===== src/rtl/cache_line_ctrl.sv =====
// Refill / invalidate sequencer for one cache set array; sole writer of the tag, valid and data BRAM A-ports.
// Optional feature: define CACHE_INIT_SWEEP_EN to clear every valid bit after reset before serving requests.
module cache_line_ctrl #(
    parameter int INDEX_W = 7,
    parameter int TAG_W   = 20,
    parameter int WORDS   = 4,
    parameter int WAYS    = 2,
    localparam int WAY_W  = (WAYS > 1) ? $clog2(WAYS) : 1
) (
    input  logic                    clk,
    input  logic                    rst,
    input  logic                    miss_req,
    input  logic [INDEX_W-1:0]      miss_index,
    input  logic [TAG_W-1:0]        miss_tag,
    input  logic [WAY_W-1:0]        miss_way,
    output logic                    miss_ack,
    input  logic                    inv_req,
    input  logic [INDEX_W-1:0]      inv_index,
    input  logic [WAY_W-1:0]        inv_way,
    output logic                    inv_ack,
    output logic                    busy,
    output logic                    rd_req,
    output logic [31:0]             rd_addr,
    input  logic                    rd_gnt,
    input  logic                    rd_valid,
    input  logic [31:0]             rd_data,
    input  logic                    rd_last,
    output logic [INDEX_W-1:0]      bram_addr,
    output logic [WAYS-1:0]         tag_we,
    output logic [TAG_W-1:0]        tag_din,
    output logic [WAYS-1:0]         vl_we,
    output logic                    vl_din,
    output logic [WAYS*WORDS*4-1:0] data_we,
    output logic [31:0]             data_din
);

    localparam int BEAT_W = (WORDS > 1) ? $clog2(WORDS) : 1;
    localparam int PAD_W  = 32 - TAG_W - INDEX_W;
    localparam logic [BEAT_W-1:0] LAST_BEAT = BEAT_W'(WORDS - 1);
    localparam logic [BEAT_W-1:0] BEAT_ONE  = BEAT_W'(1);

    typedef enum logic [2:0] {
        ST_SWEEP,
        ST_IDLE,
        ST_REQ,
        ST_FILL,
        ST_COMMIT,
        ST_INV
    } state_t;

`ifdef CACHE_INIT_SWEEP_EN
    localparam state_t RESET_STATE = ST_SWEEP;
    localparam logic [INDEX_W-1:0] SWEEP_ONE = INDEX_W'(1);
    logic [INDEX_W-1:0] sweep_q, sweep_d;
`else
    localparam state_t RESET_STATE = ST_IDLE;
`endif

    state_t              state_q, state_d;
    logic [INDEX_W-1:0]  index_q, index_d;
    logic [TAG_W-1:0]    tag_q, tag_d;
    logic [WAY_W-1:0]    way_q, way_d;
    logic [BEAT_W-1:0]   beat_q, beat_d;

    always_ff @(posedge clk) begin
        if (rst) begin
            state_q <= RESET_STATE;
            index_q <= '0;
            tag_q   <= '0;
            way_q   <= '0;
            beat_q  <= '0;
`ifdef CACHE_INIT_SWEEP_EN
            sweep_q <= '0;
`endif
        end else begin
            state_q <= state_d;
            index_q <= index_d;
            tag_q   <= tag_d;
            way_q   <= way_d;
            beat_q  <= beat_d;
`ifdef CACHE_INIT_SWEEP_EN
            sweep_q <= sweep_d;
`endif
        end
    end

    always_comb begin
        state_d   = state_q;
        index_d   = index_q;
        tag_d     = tag_q;
        way_d     = way_q;
        beat_d    = beat_q;
`ifdef CACHE_INIT_SWEEP_EN
        sweep_d   = sweep_q;
`endif
        miss_ack  = 1'b0;
        inv_ack   = 1'b0;
        busy      = 1'b0;
        rd_req    = 1'b0;
        rd_addr   = '0;
        bram_addr = '0;
        tag_we    = '0;
        tag_din   = '0;
        vl_we     = '0;
        vl_din    = 1'b0;
        data_we   = '0;
        data_din  = '0;

        // Outputs are forced quiet while rst is high so an aborted refill cannot write another beat.
        if (!rst) begin
            case (state_q)
`ifdef CACHE_INIT_SWEEP_EN
                ST_SWEEP: begin
                    busy      = 1'b1;
                    bram_addr = sweep_q;
                    vl_we     = '1;
                    vl_din    = 1'b0;
                    sweep_d   = sweep_q + SWEEP_ONE;
                    if (sweep_q == '1) begin
                        state_d = ST_IDLE;
                    end
                end
`endif
                ST_IDLE: begin
                    if (miss_req) begin
                        index_d = miss_index;
                        tag_d   = miss_tag;
                        way_d   = miss_way;
                        state_d = ST_REQ;
                    end else if (inv_req) begin
                        state_d = ST_INV;
                    end
                end
                ST_REQ: begin
                    busy      = 1'b1;
                    rd_req    = 1'b1;
                    rd_addr   = {tag_q, index_q, {PAD_W{1'b0}}};
                    bram_addr = index_q;
                    if (rd_gnt) begin
                        beat_d  = '0;
                        state_d = ST_FILL;
                    end
                end
                ST_FILL: begin
                    busy      = 1'b1;
                    bram_addr = index_q;
                    if (rd_valid) begin
                        data_we[(int'(way_q) * WORDS + int'(beat_q)) * 4 +: 4] = 4'hF;
                        data_din = rd_data;
                        beat_d   = beat_q + BEAT_ONE;
                        // Leaving FILL on the last word means surplus beats are never written.
                        if (rd_last || (beat_q == LAST_BEAT)) begin
                            state_d = ST_COMMIT;
                        end
                    end
                end
                ST_COMMIT: begin
                    busy          = 1'b1;
                    bram_addr     = index_q;
                    tag_we[way_q] = 1'b1;
                    tag_din       = tag_q;
                    vl_we[way_q]  = 1'b1;
                    vl_din        = 1'b1;
                    miss_ack      = 1'b1;
                    state_d       = ST_IDLE;
                end
                ST_INV: begin
                    busy           = 1'b1;
                    bram_addr      = inv_index;
                    vl_we[inv_way] = 1'b1;
                    vl_din         = 1'b0;
                    inv_ack        = 1'b1;
                    state_d        = ST_IDLE;
                end
                default: begin
                    state_d = ST_IDLE;
                end
            endcase
        end
    end

endmodule


===== config.mk =====
export PLATFORM = ihp-sg13g2
export DESIGN_NAME = cache_line_ctrl
export DESIGN_NICKNAME = d
export VERILOG_FILES = /design/src/rtl/cache_line_ctrl.sv
export SDC_FILE = /design/constraint.sdc
export NUM_CORES = 1
export LEC_CHECK = 0
export ABC_AREA = 1
export BUFFER_PORTS_ARGS = -buffer_cell sg13g2_buf_2
export CORE_ASPECT_RATIO = 1.4
export CORE_UTILIZATION = 45
export DETAILED_ROUTE_END_ITERATION = 10
export PLACE_DENSITY = 0.94
export SYNTH_ARGS = -nofsm -noshare
export SYNTH_HDL_FRONTEND = slang
export SYNTH_SLANG_ARGS = --single-unit

===== constraint.sdc =====
create_clock -name clk -period 1.6 [get_ports clk]
set_input_delay 0.32 -clock clk [delete_from_list [all_inputs] [get_ports clk]]
set_output_delay 0.32 -clock clk [all_outputs]
set_load 0.03 [all_outputs]

# Yosys cells after proc, flatten, opt, wreduce, memory -nomap -nowiden
# Index checks and enable logic that the tools add are counted.
[op_classes]
muxes = 37
n_addsub = 3
n_eq_ne = 10
bitwise_logic = 1
n_shift = 2
n_lt_le_gt_ge = 4
reduce_logical = 9
[op_table]
columns = ["op", "n"]
rows = [
  ["32-bit 2-to-1 mux", 8],
  ["20-bit 2-to-1 mux", 2],
  ["6-bit negation with 33-bit output", 1],
  ["4-bit by 33-bit variable shift with 32-bit output (first input constant)", 1],
  ["4-bit by 33-bit variable part select with 32-bit output (first input constant)", 1],
  ["32-bit bitwise AND", 1],
  ["3-bit 2-to-1 mux", 5],
  ["7-bit case mux with 2 select lines", 1],
  ["1-bit 2-to-1 mux", 10],
  ["2-bit 2-to-1 mux", 5],
  ["3-bit case mux with 3 select lines", 1],
  ["2-bit case mux with 2 select lines", 2],
  ["7-bit 2-to-1 mux", 1],
  ["3-bit by 2-bit equality test with 1-bit output (second input constant)", 2],
  ["3-bit equality test (second input constant)", 2],
  ["2-bit != test (second input constant)", 3],
  ["3-bit by 2-bit adder with 4-bit output", 1],
  ["1-bit by 2-bit less-than comparator with 1-bit output (second input constant)", 2],
  ["4-bit AND reduction", 1],
  ["4-bit OR reduction", 1],
  ["3-bit by 1-bit equality test with 1-bit output (second input constant)", 1],
  ["3-bit != test (second input constant)", 1],
  ["3-bit AND reduction", 1],
  ["3-bit OR reduction", 1],
  ["other kinds (8)", 11],
]
[word_totals]
regBits = 33
wordCells = 71
input_bits = 75
output_inout_bits = 132

# Depth between registers and ports, before layout
# Gate-level depths: netlist (run 1).
[logic_depth]
depth_word = 7
ltp_mapped = 8

# Worst setup path after synthesis (run 1)
# Ideal clock, no wire load.
[synth_path]
path_kind = "register to output"
start = "register state_q[1]"
end = "output port data_we[13]"
path_buffers = 3
arrival_time_ns = 1.283
required_time_ns = 1.280
slack_ns = -0.003
stages_incl_launch_ff = 8
cell_sequence = "dfrbpq_1 -> inv_1 -> nor2_2 -> nand4_1 -> buf_1 -> buf_4 -> nor3_1 -> buf_1"
[synth_via]
elab_chain_cells = 3
[synth_rtl]
columns = ["element", "line_no", "text"]
rows = [
  ["start: declaration", "59", "state_t state_q, state_d;"],
  ["start signal: assignment", "76", "state_q <= state_d;"],
  ["3-bit by 2-bit equality test with 1-bit output", "111", "case (state_q)"],
  ["32-bit 2-to-1 mux", "111", ""],
  ["32-bit 2-to-1 mux", "110", "if (!rst) begin"],
  ["end: declaration", "33", "output logic [WAYS*WORDS*4-1:0] data_we,"],
]
# No other way between the ends.

# Worst setup path in the final report (run 1)
[layout_path]
start = "register state_q[1]"
end = "output port data_we[27]"
# The elaborated chain is that of the path after synthesis.

==> key figures, run 1 <==
Status
  – Outcome: complete, but fails checks
  – Failing checks: negative setup slack

Final layout
  – Fill cell count: 427
  – Multi-input gate area: around 1900 sq um
  – Post-route design area: 6530 sq um
  – Final core occ: about three quarters
  – Proportion of layout cells with a drive suffix above 1: 43.7%
  – Area Growth Syn to Fin: 56.8%
  – Layout Nets: 661
  – Ant. Diodes: 0
  – Storage cell area: 1620 sq um

GRT
  – First-pass GRT wire length: between 15000 and 20000 um
  – Total grt overflow: 0
  – Largest net degree at the start of global routing: 9
  – GRT Overall Usage: a little over 10%
  – Antenna violations before repair: 0
  – Vias in the first global route: between 2k and 3k

Synthesis
  – Mapped cell area: 4160 sq um
  – Seq/Total Area, Yosys: 38.8%
  – Syn_area_per_cell: 12.4 sq um
  – Synthesized flop and latch total: 33
  – Distinct cells, synth: 24
  – Syn Inst Count: 337
  – Synth Warn #: 1

STA
  – Hold WS: 0.301 ns
  – Worst setup margin: -0.00525 ns
  – Final Cycle Share: 100%
  – Max-slew headroom: 91.8%
  – Slew Viols, Final: 0
  – FMAX: 623 MHz
  – Worst-margin pin slew: 0.205 ns
  – Max-fanout violation count: 0
  – Period minus WS final: 1.61 ns
  – RSZ-0062 raised after global routing: true
  – Final Hold Fails: 0
  – Clk_skew: between 0.004 and 0.005 ns
  – Final setup violating endpoints: 4

Critical path
  – R2R Setup Slk: 0.41 ns
  – CP Capture Point: data_we[27]
  – Crit path DAT: between 1 and 1.5 ns
  – FF-to-FF End: tag_q[15]
  – Worst setup path start: state_q[1]
  – Critical path's top delay family: buffers and inverters
  – Critical path depth: 7
  – CP max stage cell: dfrbpq_2
  – Max FO, Critical Path: 6
  – WS Path Type: register to output pin
  – Setup crit end kind: output pin
  – Worst EP required: 1.28 ns
  – Cells on worst reg2reg path: 7
  – Buf/Inv on CP: 4
  – RR Startpoint: state_q[1]
  – Critical Path Start Type: register
  – Crit-path cells: inv_2 > nor2_2 > nand4_1 > buf_4 > buf_1 > nor4_2 > buf_2
  – CP max stage delay: 0.23 ns

Floorplan
  – Die outline height: 149 um
  – TAP cells: 0
  – FP Rows: 29
  – Full die area: between 15000 and 20000 sq um
  – Core footprint: 8840 sq um
  – Die width: 116 um
  – Starting Density: 47.1%
  – Io pins: about 210

CTS
  – Clock Latency Late Sink: 0.22 ns
  – Cts hold-fix bufs: 0
  – Root Buffer: buf_4
  – H-tree depth: 3
  – Reg clk slew, reported paths: 0.04 ns
  – Clock buffer depth: 2
  – CTS sink count: 33
  – Num CTS Buffers: 9
  – CTS tree: built

Place
  – Place WS: around 0.11 ns
  – Placed cell areas: 6030 sq um
  – IO Port Bufs: 201
  – GPL Wtd Cong: 0.621
  – HPWL Detailed: around 12000 um

Power
  – Total power: 3.16 mW
  – Leak Pwr: 195 nW
  – Peak supply drop: 6.49 mV
  – Pwr Density: 484 nW/um^2

Worst hold path
  – Hold Path Depth: 2
  – HP Class: input port to register

Detailed routing
  – Wire length per cell: 23.9 um
  – DR vias: 2899
  – Final ANT Viol Nets: 0
  – First-pass DRT Iterations: 4
  – First DRT Iteration DRCs: 264
  – # DRC: 0
  – Final wirelength: between 10000 and 15000 um
  – Via/cell ratio: 4.91

Job
  – Number of max-cap violations: 0
-- sequential cells by signal, summed over array words and instances (netlist names) --
signal / count
beat_q: 2
state_q: 3
tag_q: 20
index_q: 7
way_q: 1
-- logic make-up (layout without fill, tap and decap cells) --
group                  after synthesis  count (layout)  synth area share (%)
flip-flops                          33              33                  38.8
AND/OR/NAND/NOR                    129             129                  27.6
buffers and inverters              101             319                  17.5
other                                2              38                 0.349
AO/OA/AOI/OAI                       72              72                  15.8
-- synthesized netlist by cell type --
| cell | n | share of area [%] |
|---|---|---|
| inv_4 | 1 | 0.26 |
| buf_4 | 4 | 1.4 |
| nand2_2 | 2 | 0.52 |
| a21o_1 | 1 | 0.31 |
| inv_1 | 47 | 6.1 |
| tiehi | 1 | 0.17 |
| nor2_2 | 4 | 1.0 |
| buf_8 | 2 | 1.1 |
| nor4_2 | 4 | 2.1 |
| o21ai_1 | 38 | 8.3 |
| dfrbpq_1 | 33 | 39 |
| inv_2 | 3 | 0.52 |
| nand3b_1 | 1 | 0.31 |
| nor2b_1 | 32 | 7.0 |
| nand2_1 | 7 | 1.2 |
| buf_1 | 36 | 6.3 |
| nor3_2 | 3 | 1.2 |
| tielo | 1 | 0.17 |
| nor3_1 | 8 | 1.7 |
| a21oi_1 | 33 | 7.2 |
| nor2_1 | 56 | 9.8 |
| nand4_1 | 3 | 0.78 |
| buf_2 | 8 | 1.7 |
| nand3_1 | 9 | 2.0 |
-- through the flow --
stage | setup TNS, ns | instances
detailed placement | 0 | 554
finish | -0.0113 | 591
floorplan | -0.0420 | 373
global route | -3.91 | 591
CTS | -0.245 | 570
global placement | 0 | 554
-- worst register-to-register path: stages (launching register included) --
cell and delay, ns:
dfrbpq_2 0.22, buf_1 0.09, nor3_2 0.15, nand2_2 0.15
buf_4 0.13, buf_1 0.14, o21ai_1 0.14, a21oi_1 0.05
-- worst min-delay path by stage --
stage / slack (ns) / end / from
2_1_floorplan: 0.28 / index_q[0] / index_q[0]
3_3_place_gp: 0.29 / index_q[6] / index_q[6]
3_5_place_dp: 0.30 / tag_q[16] / tag_q[16]
4_1_cts: 0.29 / state_q[2] / rst
5_1_grt: 0.28 / tag_q[6] / miss_tag[6]
6_report: 0.30 / state_q[2] / rst
-- what timing repair did --
| item | 4_1_cts | 5_1_grt |
|---|---|---|
| pin swaps | 0 | 5 |
| setup buffers | 0 | 21 |
| gates resized for setup | 7 | 36 |
| endpoints found under the setup margin | 61 | 110 |
| hold endpoints to repair | 0 | 0 |
-- final cells by class --
cell class / count / area share [%]
Clock buffer: 9 / 2.00
Clock inverter: 7 / 0.584
Inverter: 51 / 4.61
Multi-Input combinational cell: 201 / 28.5
Sequential cell: 33 / 24.8
Tie cell: 38 / 4.22
Timing Repair Buffer: 252 / 35.2
-- power by group --
part / internal (mW) / switching (mW)
clock: 0.219 / 0.209
sequential: 1.49 / 0.113
combinational: 0.390 / 0.738
-- layout by cell type (no fill, tap or decap), drive strengths merged --
cell	synthesis	routed
nand4	3	3
nand2	9	9
nor2	60	60
nor2b	32	32
o21ai	38	38
nor3	11	11
a21oi	33	33
tielo	1	5
nor4	4	4
buf	50	261
dfrbpq	33	33
nand3b	1	1
a21o	1	1
tiehi	1	33
inv	51	58
nand3	9	9
-- metal layers --
metal,up-vias,wire length (um),track usage [%]
Metal5,-,0,0
Metal4,0,693,0.755
Metal3,103,5540,14.0
Metal2,1270,7900,28.8
Metal1,1526,-,-
Power figures use the tool's default switching activity.
==> inputs of run 2 (changes only) <==
--- a/config.mk
+++ b/config.mk
@@ -11,6 +11,7 @@
 export CORE_UTILIZATION = 45
 export DETAILED_ROUTE_END_ITERATION = 10
 export PLACE_DENSITY = 0.94
+export RECOVER_POWER = 25
 export SYNTH_ARGS = -nofsm -noshare
 export SYNTH_HDL_FRONTEND = slang
 export SYNTH_SLANG_ARGS = --single-unit
==> run 2 against run 1 <==
  * The flow still finishes with violations (negative setup slack)
  * Utilization hardly changed
  * Sequential power hardly changed
  * Sequential share of layout area hardly changed
  * Combinational power hardly changed
==> key figures, run 2 (same netlist as run 1, synthesis figures left out) <==
Floorplan
  – Die width: 116 um (unchanged)
  – TAP cells: 0 (unchanged)
  – FP Rows: 29 (unchanged)
  – Starting Density: 47.1% (unchanged)
  – Die outline height: 149 um (unchanged)
  – Io pins: 207 (unchanged)
  – Full die area: 17300 sq um (unchanged)
  – Core footprint: 8840 sq um (unchanged)

Critical path
  – WS Path Type: register to output pin
  – CP max stage cell: dfrbpq_2
  – Worst EP required: 1.28 ns (about the same)
  – RR Startpoint: state_q[1]
  – Setup crit end kind: output pin
  – Worst setup path start: state_q[1]
  – Crit-path cells: inv_2 > nor2_2 > nand4_1 > buf_4 > buf_1 > nor4_2 > buf_2
  – Max FO, Critical Path: 6 (unchanged)
  – CP max stage delay: 0.23 ns (about the same)
  – Critical path depth: 7 (unchanged)
  – Buf/Inv on CP: 4 (unchanged)
  – Critical Path Start Type: register
  – Crit path DAT: 1.28 ns (about the same)
  – Cells on worst reg2reg path: 7 (unchanged)
  – Critical path's top delay family: buffers and inverters

Final layout
  – Largest registers: tag_q (20), index_q (7), state_q (3)
  – Storage cell area: 1620 sq um (unchanged)
  – Commonest cells after routing, fill and taps aside: buf_2, nor2_1, inv_1, o21ai_1, buf_1
  – Layout Nets: 661 (unchanged)
  – Biggest register: tag_q
  – Number of flip-flops under the largest register name: 20 (unchanged)
  – Multi-input gate area: 1860 sq um (-0.20%)
  – Proportion of layout cells with a drive suffix above 1: 43.5% (-0.17 points)
  – Fill cell count: 428 (+0.23%)
  – Area Growth Syn to Fin: 56.7% (about the same)
  – Most common cell after layout, fill and taps aside: buf_2
  – Post-route design area: 6520 sq um (about the same)
  – Ant. Diodes: 0 (unchanged)

Power
  – Sw Ratio: 33.5% (about the same)
  – Leak Pwr: 195 nW (about the same)
  – Clock share of power: 13.5% (about the same)
  – Peak supply drop: 6.47 mV (-0.23%)
  – Sw Pwr: 1.06 mW (-0.13%)
  – Pwr Density: 484 nW/um^2 (about the same)
  – Total power: 3.16 mW (about the same)
  – Int Pwr: 2.10 mW (about the same)
  – Seq pwr share: 50.8% (about the same)
  – Combinational Power Share: 35.7% (about the same)

GRT
  – GRT Overall Usage: 10.3% (unchanged)
  – Largest net degree at the start of global routing: 9 (unchanged)
  – Total grt overflow: 0 (unchanged)
  – Antenna violations before repair: 0 (unchanged)
  – First-pass GRT wire length: 19600 um (unchanged)
  – Vias in the first global route: 2679 (unchanged)

STA
  – Max-fanout violation count: 0 (unchanged)
  – Final Cycle Share: 100% (about the same)
  – Worst-margin pin slew: 0.210 ns (+0.00450 ns)
  – Period minus WS final: 1.60 ns (-0.000976 ns)
  – FMAX: 623 MHz (about the same)
  – Final setup violating endpoints: 4 (unchanged)
  – Final Hold Fails: 0 (unchanged)
  – Final TNS setup: -0.00744 ns (+0.00390 ns)
  – RSZ-0062 raised after global routing: true
  – Worst setup margin: -0.00427 ns (+0.000976 ns)
  – Slew Viols, Final: 0 (unchanged)
  – Clk_skew: 0.00458 ns (+0.000148 ns)
  – Max-slew headroom: 91.6% (-0.18 points)

Job
  – Number of max-cap violations: 0 (unchanged)

Detailed routing
  – Wire length per cell: 23.9 um (about the same)
  – Via/cell ratio: 4.91 (+0.17%)
  – Final ANT Viol Nets: 0 (unchanged)
  – Final wirelength: 14100 um (about the same)
  – First DRT Iteration DRCs: 266 (+0.76%)
  – # DRC: 0 (unchanged)
  – First-pass DRT Iterations: 4 (unchanged)
  – DR vias: 2904 (+0.17%)

Place
  – HPWL Detailed: 11600 um (unchanged)
  – GPL Wtd Cong: 0.621 (unchanged)
  – Placed cell areas: 6030 sq um (unchanged)
  – IO Port Bufs: 201 (unchanged)

CTS
  – H-tree depth: 3 (unchanged)
  – Num CTS Buffers: 9 (unchanged)
  – Root Buffer: buf_4
  – Clock buffer depth: 2 (unchanged)
  – CTS tree: built
  – CTS sink count: 33 (unchanged)
  – Clock Latency Late Sink: 0.22 ns (about the same)
  – Reg clk slew, reported paths: 0.04 ns (about the same)

Status
  – Outcome: complete, but fails checks
  – Failing checks: negative setup slack

Worst hold path
  – Hold Path Depth: 2 (unchanged)
  – Min-delay src: rst
  – HP Class: input port to register
[run 2: cell types whose count changed in the layout (fill, tap and decap cells not counted)]
cell     previous run  this run
nand2_1             7         8
nand2_2             2         1
[run 2: power by group through the flow]
stage	clock [mW]	sequential [mW]	combinational, mW
5_1_grt	0.476	1.62	1.25
4_1_cts	0.440	1.60	1.04
3_5_place_dp	0	1.61	1.03
6_report	0.428	1.60	1.13
3_3_place_gp	0	1.60	0.983
2_1_floorplan	0	1.57	0.775
[run 2: path summary, 6_finish.rpt]
check | endpoint | slack (ns)
min | state_q[2] | 0.30
min reg2reg | tag_q[16] | 0.31
max reg2reg | tag_q[15] | 0.33
max | data_we[27] | -0.004
[run 2: repair_timing]
action / CTS / global route
pin swaps: 0 / 5
setup buffers: 0 / 21
hold buffers: 0 / 0
gates resized for setup: 7 / 36
setup endpoints to repair: 61 / 110
[run 2: layout make-up]
type | count | area share (%)
clock buffer | 9 | 2.00
clock inverter | 7 | 0.584
inverter | 51 | 4.62
multi-input combinational | 201 | 28.4
sequential | 33 | 24.9
tie | 38 | 4.23
timing repair buffer | 252 | 35.3
[run 2: routing by layer]
layer	up-vias	routed length, um	global-route usage, %
Metal1	1527	-	-
Metal2	1270	7930	28.8
Metal3	107	5540	14.0
Metal4	0	671	0.755
Metal5	-	0	0
[run 2: metrics by stage]
stage / util [%] / instances / setup slack [ns] / hold slack, ns
after global placement: 68.3 / 554 / 0.140 / 0.290
after detailed placement: 68.3 / 554 / 0.105 / 0.299
after CTS: 70.5 / 570 / -0.0201 / 0.289
after floorplan: - / 373 / -0.00350 / 0.280
after global routing: 73.8 / 591 / -0.132 / 0.284
final: 73.8 / 591 / -0.00427 / 0.300
==> inputs of run 3 (changes only) <==
--- a/config.mk
+++ b/config.mk
@@ -8,9 +8,9 @@
 export ABC_AREA = 1
 export BUFFER_PORTS_ARGS = -buffer_cell sg13g2_buf_2
 export CORE_ASPECT_RATIO = 1.4
-export CORE_UTILIZATION = 45
+export CORE_UTILIZATION = 42
 export DETAILED_ROUTE_END_ITERATION = 10
-export PLACE_DENSITY = 0.94
+export PLACE_DENSITY = 0.89
 export RECOVER_POWER = 25
 export SYNTH_ARGS = -nofsm -noshare
 export SYNTH_HDL_FRONTEND = slang
==> constraint.sdc (replaced) <==
create_clock -name clk -period 1.8 [get_ports clk]
set_input_delay 0.36 -clock clk [delete_from_list [all_inputs] [get_ports clk]]
set_output_delay 0.36 -clock clk [all_outputs]
set_load 0.03 [all_outputs]
==> run 3 against run 2 <==
  * The flow now finishes without violations
  * First-iteration DRC count shrank 11%
  * Non-clock buffer count shrank 13
  * Sequential share of layout area grew 1.1 points
  * Cell count shrank 2.2%
  * Clock power shrank 13%
  * Total power shrank 14%
  * Clock skew shrank 0.00067 ns
  * Largest cell class unchanged
==> key figures, run 3 (same netlist as run 1, synthesis figures left out) <==
Status
  – Outcome: complete, no violations

Power
  – Total power: 2.71 mW (-14%)
  – Sw Ratio: 32.8% (-0.74 points)
  – Combinational Power Share: 34.1% (-1.6 points)
  – Clock share of power: 13.8% (+0.3 points)
  – Int Pwr: 1.82 mW (-13%)
  – Leak Pwr: 235 nW (+21%)
  – Sw Pwr: 889 uW (-16%)
  – Seq pwr share: 52.1% (+1.3 points)
  – Peak supply drop: 4.98 mV (-23%)
  – Pwr Density: 435 nW/um^2 (-10%)

Critical path
  – Worst EP required: 1.44 ns (+0.16 ns)
  – Critical Path Start Type: register
  – WS Path Type: register to output pin
  – Cells on worst reg2reg path: 8 (+1)
  – R2R Setup Slk: 0.25 ns (-0.08 ns)
  – CP most frequent cell: buf_2
  – CP max stage delay: 0.23 ns (about the same)
  – Buf/Inv on CP: 3 (-1)
  – Crit path DAT: 1.39 ns (+0.11 ns)
  – Critical path's top delay family: simple AND/OR/NAND/NOR gates
  – RR Startpoint: state_q[0]
  – Crit-path cells: inv_1 > nor2_2 > nand4_1 > buf_2 > nor4_2 > buf_2
  – FF-to-FF End: tag_q[0]
  – Max FO, Critical Path: 6 (unchanged)
  – CP max stage cell: nand4_1
  – Setup crit end kind: output pin

GRT
  – Vias in the first global route: 2628 (-1.9%)
  – GRT Overall Usage: 9.62% (-0.70 points)
  – Largest net degree at the start of global routing: 9 (unchanged)
  – Total grt overflow: 0 (unchanged)
  – First-pass GRT wire length: 19400 um (-0.70%)
  – Antenna violations before repair: 0 (unchanged)

Final layout
  – Fill cell count: 552 (+29%)
  – Area Growth Syn to Fin: 49.8%
  – Ant. Diodes: 0 (unchanged)
  – Proportion of layout cells with a drive suffix above 1: 39.1% (-4.4 points)
  – Number of flip-flops under the largest register name: 20 (unchanged)
  – Commonest cells after routing, fill and taps aside: buf_2, nor2_1, inv_1, o21ai_1, buf_1
  – Largest registers: tag_q (20), index_q (7), state_q (3)
  – Layout Nets: 648 (-2.0%)
  – Layout Cells excl Fill: 578 (-2.2%)
  – Most common cell after layout, fill and taps aside: buf_2
  – Biggest register: tag_q
  – Storage cell area: 1620 sq um (-0.22%)
  – Multi-input gate area: 1790 sq um (-3.7%)

CTS
  – H-tree depth: 3 (unchanged)
  – CTS tree: built
  – Root Buffer: buf_4
  – CTS sink count: 33 (unchanged)
  – Cts hold-fix bufs: 0 (unchanged)
  – Reg clk slew, reported paths: 0.04 ns (about the same)
  – Num CTS Buffers: 9 (unchanged)
  – Clock Latency Late Sink: 0.22 ns (about the same)
  – Clock buffer depth: 2 (unchanged)

Floorplan
  – Die outline height: 153 um (+2.7%)
  – FP Rows: 30 (+3.4%)
  – Starting Density: 44.0% (-3.1 points)
  – TAP cells: 0 (unchanged)
  – Full die area: 18200 sq um (+5.2%)
  – Core footprint: 9470 sq um (+7.1%)
  – Io pins: 207 (unchanged)
  – Die width: 119 um (+2.5%)

Place
  – Placed cells: 555 (+0.18%)
  – GPL Wtd Cong: 0.570 (-8.3%)
  – HPWL Detailed: 11600 um (+0.12%)
  – IO Port Bufs: 201 (unchanged)

STA
  – Period minus WS final: between 1.5 and 2 ns
  – Worst-margin pin slew: 0.253 ns (+0.0432 ns)
  – Max-fanout violation count: 0 (unchanged)
  – Final Cycle Share: 97.4%
  – FMAX: 571 MHz
  – Max-slew headroom: 89.9% (-1.7 points)
  – Final Hold Fails: 0 (unchanged)
  – Final setup violating endpoints: 0 (-4)
  – Clk_skew: 0.00391 ns (-0.000671 ns)
  – Slew Viols, Final: 0 (unchanged)

Detailed routing
  – First-pass DRT Iterations: 4 (unchanged)
  – # DRC: 0 (unchanged)
  – Final ANT Viol Nets: 0 (unchanged)
  – Wire length per cell: 23.1 um (-3.3%)
  – DR vias: 2786 (-4.1%)
  – First DRT Iteration DRCs: 238 (-11%)
  – Via/cell ratio: 4.82 (-1.9%)
  – Final wirelength: 13400 um (-5.4%)

Job
  – Number of max-cap violations: 0 (unchanged)

Worst hold path
  – Hold Path Depth: 2 (unchanged)
  – Worst Hold End: tag_q[19]
  – Min-delay src: tag_q[19]
  – HP Class: register to register
-- run 3: cell types whose count changed in the layout (fill, tap and decap cells not counted), moves of 3 or more --
cell | previous run | this run
buf_8 | 3 | 0
inv_4 | 3 | 0
nor2_2 | 7 | 3
nor3_2 | 7 | 2
inv_1 | 51 | 55
nor3_1 | 4 | 9
nor2b_2 | 4 | 0
buf_4 | 16 | 9
nor2b_1 | 28 | 32
nor2_1 | 53 | 57
-- run 3: timing repair --
action / CTS / global route
gates resized for setup: 0 / 7
setup endpoints to repair: 0 / 68
setup buffers: 0 / 7
-- run 3: how the worst max path moves through the flow --
stage | start | to | slack, ns | depth (start not counted)
6_report | state_q[1] | data_we[8] | 0.05 | 6
5_1_grt | state_q[0] | vl_we[0] | -0.04 | 6
4_1_cts | state_q[1] | data_we[8] | 0.001 | 6
3_5_place_dp | rst | data_we[8] | 0.14 | 6
3_3_place_gp | rst | data_we[26] | 0.21 | 6
2_1_floorplan | rst | data_we[13] | 0.13 | 6
-- run 3: power by group through the flow --
stage | Clock, mW | Sequential (mW) | Combinational [mW]
2_1_floorplan | 0 | 1.40 | 0.688
3_5_place_dp | 0 | 1.43 | 0.914
3_3_place_gp | 0 | 1.41 | 0.880
6_report | 0.374 | 1.41 | 0.925
5_1_grt | 0.424 | 1.43 | 1.04
4_1_cts | 0.384 | 1.41 | 0.917
-- run 3: layout make-up --
cell class	instances	share of cell area [%]
Clock inverter	7	0.611
Timing Repair Buffer	239	33.7
Multi-Input combinational cell	201	28.7
Tie cell	38	4.42
Inverter	51	4.54
Sequential cell	33	25.9
Clock buffer	9	2.09
-- run 3: per-stage QoR --
stage                     area [sq um]  hold WS (ns)  utilization, %  setup WS (ns)  TNS, ns
after floorplan                   4430         0.280               -          0.129        0
after global placement            6040         0.294            63.8          0.212        0
after detailed placement          6040         0.301            63.8          0.139        0
after CTS                         6210         0.314            65.5       0.000991        0
after global routing              6240         0.329            65.9        -0.0376   -0.255
final                             6240         0.311            65.9         0.0473        0
-- run 3: routing by layer --
metal | GRT usage (%) | wire [um] | vias up
Metal1 | - | - | 1490
Metal5 | 0 | 0 | -
Metal4 | 0 | 523 | 0
Metal2 | 26.3 | 7160 | 1209
Metal3 | 13.5 | 5690 | 87
-- run 3: worst reg2reg max path, stage by stage, from the launching register on --
cell,delay [ns]
dfrbpq_1,0.24
buf_1,0.15
inv_1,0.10
nor3_1,0.18
nand2_1,0.25
buf_1,0.19
buf_1,0.16
o21ai_1,0.11
a21oi_1,0.05
